<file path="src/rtl/full_adder_pkg.sv">
// full_adder_pkg
//   Shared constants for the full_adder slice.
//   CNT_W_DEFAULT : default width of the carry-event counter.
//   cnt_max(w)    : largest value a w-bit counter can hold (2^w - 1),
//                   used as the saturation point of carry_cnt.
package full_adder_pkg;

  localparam int CNT_W_DEFAULT = 8;

  function automatic int cnt_max(input int w);
    return (1 << w) - 1;
  endfunction

endpackage

</file>
<file path="src/rtl/full_adder_half_adder.sv">
// half_adder
//   Single-bit half adder, purely combinational.
//   Ports:
//     a, b  : addend bits
//     sum   : a ^ b
//     carry : a & b
module half_adder (
  input  logic a,
  input  logic b,
  output logic sum,
  output logic carry
);

  assign sum   = a ^ b;
  assign carry = a & b;

endmodule

</file>
<file path="src/rtl/full_adder.sv">
// full_adder
//   One-bit full adder with a registered output stage, a saturating
//   counter of carry-out cycles and a sticky arithmetic self-check.
//   Parameter:
//     CNT_W     : width of carry_cnt (2..16)
//   Ports:
//     clk       : rising-edge clock for all registers
//     rst       : synchronous active-high reset
//     a, b, cin : addend bits and carry-in
//     sum, cout : combinational sum / carry-out (independent of clk, rst)
//     sum_q     : sum registered, one cycle of latency
//     cout_q    : cout registered, one cycle of latency
//     carry_cnt : number of edges seen with cout_q = 1, saturating at 2^CNT_W-1
//     err       : set when {cout,sum} disagrees with a+b+cin, held until reset
module full_adder
  import full_adder_pkg::*;
#(
  parameter int CNT_W = CNT_W_DEFAULT
) (
  input  logic             clk,
  input  logic             rst,
  input  logic             a,
  input  logic             b,
  input  logic             cin,
  output logic             sum,
  output logic             cout,
  output logic             sum_q,
  output logic             cout_q,
  output logic [CNT_W-1:0] carry_cnt,
  output logic             err
);

  localparam logic [CNT_W-1:0] CNT_MAX = CNT_W'(cnt_max(CNT_W));

  logic ab_sum;
  logic ab_carry;
  logic sc_carry;

  // Classic two-half-adder decomposition: the first adds a and b, the
  // second folds in cin; either stage producing a carry yields cout.
  half_adder u_ha_ab (
    .a     (a),
    .b     (b),
    .sum   (ab_sum),
    .carry (ab_carry)
  );

  half_adder u_ha_cin (
    .a     (ab_sum),
    .b     (cin),
    .sum   (sum),
    .carry (sc_carry)
  );

  assign cout = ab_carry | sc_carry;

  // Independent arithmetic reference for the self-check. With X/Z on an
  // input the inequality evaluates to X, and an X condition does not take
  // the branch below, so unknown inputs never set err.
  logic [1:0] ref_val;
  logic       mismatch;

  assign ref_val  = {1'b0, a} + {1'b0, b} + {1'b0, cin};
  assign mismatch = (ref_val != {cout, sum});

  always_ff @(posedge clk) begin
    if (rst) begin
      sum_q     <= 1'b0;
      cout_q    <= 1'b0;
      carry_cnt <= '0;
      err       <= 1'b0;
    end else begin
      sum_q  <= sum;
      cout_q <= cout;
      // Counts on the registered carry, so a carry appears in the count
      // one edge after it appears on cout_q.
      if (cout_q && (carry_cnt != CNT_MAX)) begin
        carry_cnt <= carry_cnt + CNT_W'(1);
      end
      if (mismatch) begin
        err <= 1'b1;
      end
    end
  end

endmodule

</file>
<file path="config.mk">
export PLATFORM = asap7
export DESIGN_NAME = full_adder
export DESIGN_NICKNAME = d
export VERILOG_FILES = /design/src/rtl/full_adder_pkg.sv /design/src/rtl/full_adder_half_adder.sv /design/src/rtl/full_adder.sv
export SDC_FILE = /design/constraint.sdc
export NUM_CORES = 1
export LEC_CHECK = 0
export BUFFER_PORTS_ARGS = -buffer_cell BUFx2_ASAP7_75t_R
export CELL_PAD_IN_SITES_DETAIL_PLACEMENT = 1
export CELL_PAD_IN_SITES_GLOBAL_PLACEMENT = 2
export CORE_ASPECT_RATIO = 0.75
export CORE_UTILIZATION = 32
export CORNER = BC
export DETAILED_ROUTE_END_ITERATION = 8
export PLACE_DENSITY_LB_ADDON = 0.1
export RECOVER_POWER = 50
export SETUP_SLACK_MARGIN = 2.0
export SYNTH_ARGS = -nofsm -noshare
export SYNTH_HDL_FRONTEND = slang
export SYNTH_SLANG_ARGS = --single-unit
</file>
<file path="constraint.sdc">
# times in ps, capacitances in fF
create_clock -name clk -period 275 [get_ports clk]
set_input_delay 41.25 -clock clk [delete_from_list [all_inputs] [get_ports clk]]
set_output_delay 41.25 -clock clk [all_outputs]
set_load 0.5 [all_outputs]
</file>
==> metrics.md <==
| Metric | Value |
|---|---|
| Status | completed |
| Clk sink count | 10 |
| Routability cong. | 0.526 |
| Most frequent cells in the layout | BUFx2, INVx1, DFFHQNx1, OA211x2 |
| Vias per cell | slightly below 5 |
| M4 wire length | ~17 µm |
| Setup_tns | 0 ps |
| Pwr/cell area | about 11000 nW/µm² |
| Final period utilization | about three fifths |
| Initial drt markers | 18 |
| Fmax | roughly 6100 MHz |
| CP Class | input port to output port |
| Setup ws final | 111 ps |
| Final Max Slew Viols | 0 |
| Vias in the first global route | 539 |
| LEAKAGE | 4.84 nW |
| Max-slew headroom | between 80 and 90% |
| Final hold viol count | 0 |
| Mapped Cells | 55 |
| H-tree levels | 1 |
| M2 wire length | ~48 µm |
| Share of cells above drive strength 1 | a little under two fifths |
| Min Tclk post-route | between 150 and 200 ps |
| Slowest stage cell, crit path | FAx1 |
| Adder-cell share of the synthesized area | 2.94% |
| CTS tree | built |
| Chip height | a little over 6 µm |
| Post-synthesis xor/xnor area fraction | 2.52% |
| Gr usage total | 4.05% |
| Antenna Cells | 0 |
| Crit path capture type | output port |
| Crit path max-delay family | adder cells |
| Cts repair resizes | 0 |
| Clock skew | 1.47 ps |
| Clk Latency, worst-skew pair | 29 ps |
| Compound-Gate Fraction of Synth Area | between 10% and 20% |
| DRC | 0 |
| Post-DP HPWL | 104 µm |
| Final net count | 80 |
| Num CTS Buffers | 3 |
| IO Pins | 18 |
| Net Count, Synth | 61 |
| Area grow syn2layout | 28.5% |
| Synth Cell Area | a little under 7 µm² |
| DRT Wirelength | ~130 µm |
| Placed cell area | around 8.7 µm² |
| Initial Utilization | between 30% and 40% |
| Critical Path Most Common Cell | BUFx2 |
| WL/cell | roughly 1.3 µm |
| Simple-Gate Fraction of Synth Area | 26.8% |
| Port bufs | 16 |
| Critical path, cell by cell | BUFx2, FAx1, INVx1, BUFx2 |
| Root buf cell | BUFx2 |
| CTS Hold Buffers Added | 0 |
| Global-route wire length before repair | roughly 220 µm |
| Ys Warns | 1 |
| Flops & latches, synth | 10 |
| Total power | 0.103 mW |
| Maximum vdd ir drop | approximately 0.0032 V |
| Setup violations, final | 0 |
| Post-CTS setup buffer count | 0 |
| Pre-CTS WS | 111 ps |
| Routed vias | 486 |
| Cell Rows | 14 |
| Core box area | between 20 and 25 µm² |
| Clk slew on worst S/H paths | 14 ps |
| Pin count of the biggest net entering global routing | 8 |
| Die W | between 7 and 8 µm |
| Detail Route Antenna Nets | 0 |
| Mean post-synth cell area | 0.126 µm² |
| Most common cell after layout, fill and taps aside | BUFx2 |
| Final non-filler cell area | between 8 and 9 µm² |
| Sequential share of the synthesized area | a little over two fifths |
| Critical path required time | roughly 230 ps |
| Longest Clk Path Bufs | 2 |
| Largest family of logic cells by synthesized area | simple AND/OR/NAND/NOR gates |
| Setup crit start kind | input port |
| DR WL M3 | 54 µm |
| Critical path buffers and inverters | 3 |
| Congestion Overflow GR | 0 |
| Router iterations before antenna repair | 2 |
| CP Data Arrival Time | ~120 ps |
| Worst Hold Class | input port to register |
| Worst stage delay on the critical path | 42 ps |
| Worst slew pin tran | ~46 ps |
| Synth unique cells | 19 |
| Die area | ~45 µm² |
| Max Cap Viol | 0 |
| Worst Path Max Fanout | 2 |
| FF-to-FF setup slack | approximately 120 ps |
| RSZ-0062 raised after global routing | no |
==> cells in the mapped netlist (all sizes together) <==
cell     n  area [µm²]
NAND2    4       0.350
AO21     1      0.0875
OR5      2       0.233
OR3      4       0.350
AOI211   1       0.175
AND3     1      0.0875
DFFHQN  10        2.92
BUF      2       0.219
TIELO    1      0.0437
AOI21    1       0.117
INV     13       0.569
OA211    5       0.583
AND2     1      0.0875
NOR3     2       0.321
NOR2     3       0.262
OR2      2       0.175
XNOR2    1       0.175
FA       1       0.204
==> stage by stage <==
step	std cells	util, %	hold slack [ps]
finish	100	44.2	23.5
detailed placement	97	43.1	45.2
CTS	100	44.2	23.5
global placement	97	43.1	45.8
floorplan	55	-	36.0
global route	100	44.2	23.0
==> final timing paths <==
check                             from                        end  cells after the start
max                                  a                        sum                      4
min                                rst           sum_q$_SDFF_PP0_                      2
max reg2reg  carry_cnt[0]$_SDFFE_PP0P_  carry_cnt[6]$_SDFFE_PP0P_                      4
min reg2reg  carry_cnt[7]$_SDFFE_PP0P_  carry_cnt[7]$_SDFFE_PP0P_                      1
==> sequential cells by signal, indices dropped and copies added (netlist names) <==
signal,count
sum_q,1
cout_q,1
carry_cnt,8
==> layout make-up <==
class                           instances  area [µm²]
Sequential cell                        10        2.92
Timing Repair Buffer                   16        1.17
Multi-Input combinational cell         29        3.21
Clock buffer                            3       0.219
Fill cell                             145        11.3
Tap cell                               28       0.816
Tie cell                                1      0.0437
Inverter                               13       0.569
==> cell families after synthesis <==
| family | after synthesis |
|---|---|
| AND/OR/NAND/NOR | 19 |
| buffers and inverters | 15 |
| flip-flops | 10 |
| AO/OA/AOI/OAI | 8 |
| XOR/XNOR | 1 |
| adder cells (fa/ha/maj) | 1 |
| other | 1 |
==> metal layers <==
metal / global-route usage (%) / vias to the layer above / part of all wire [%]
M7: 0 / - / 0
M6: 0 / 0 / 0
M5: 1.20 / 0 / 3.2
M4: 3.80 / 9 / 14
M3: 7.43 / 26 / 43
M2: 7.57 / 246 / 38
M1: - / 205 / -
==> power breakdown <==
| group | switching [mW] | total, mW | internal (mW) |
|---|---|---|---|
| Sequential | 0.00226 | 0.0592 | 0.0569 |
| Clock | 0.0177 | 0.0324 | 0.0147 |
| Combinational | 0.00514 | 0.0112 | 0.00604 |
Note: power is estimated with default switching activity, not from simulation.
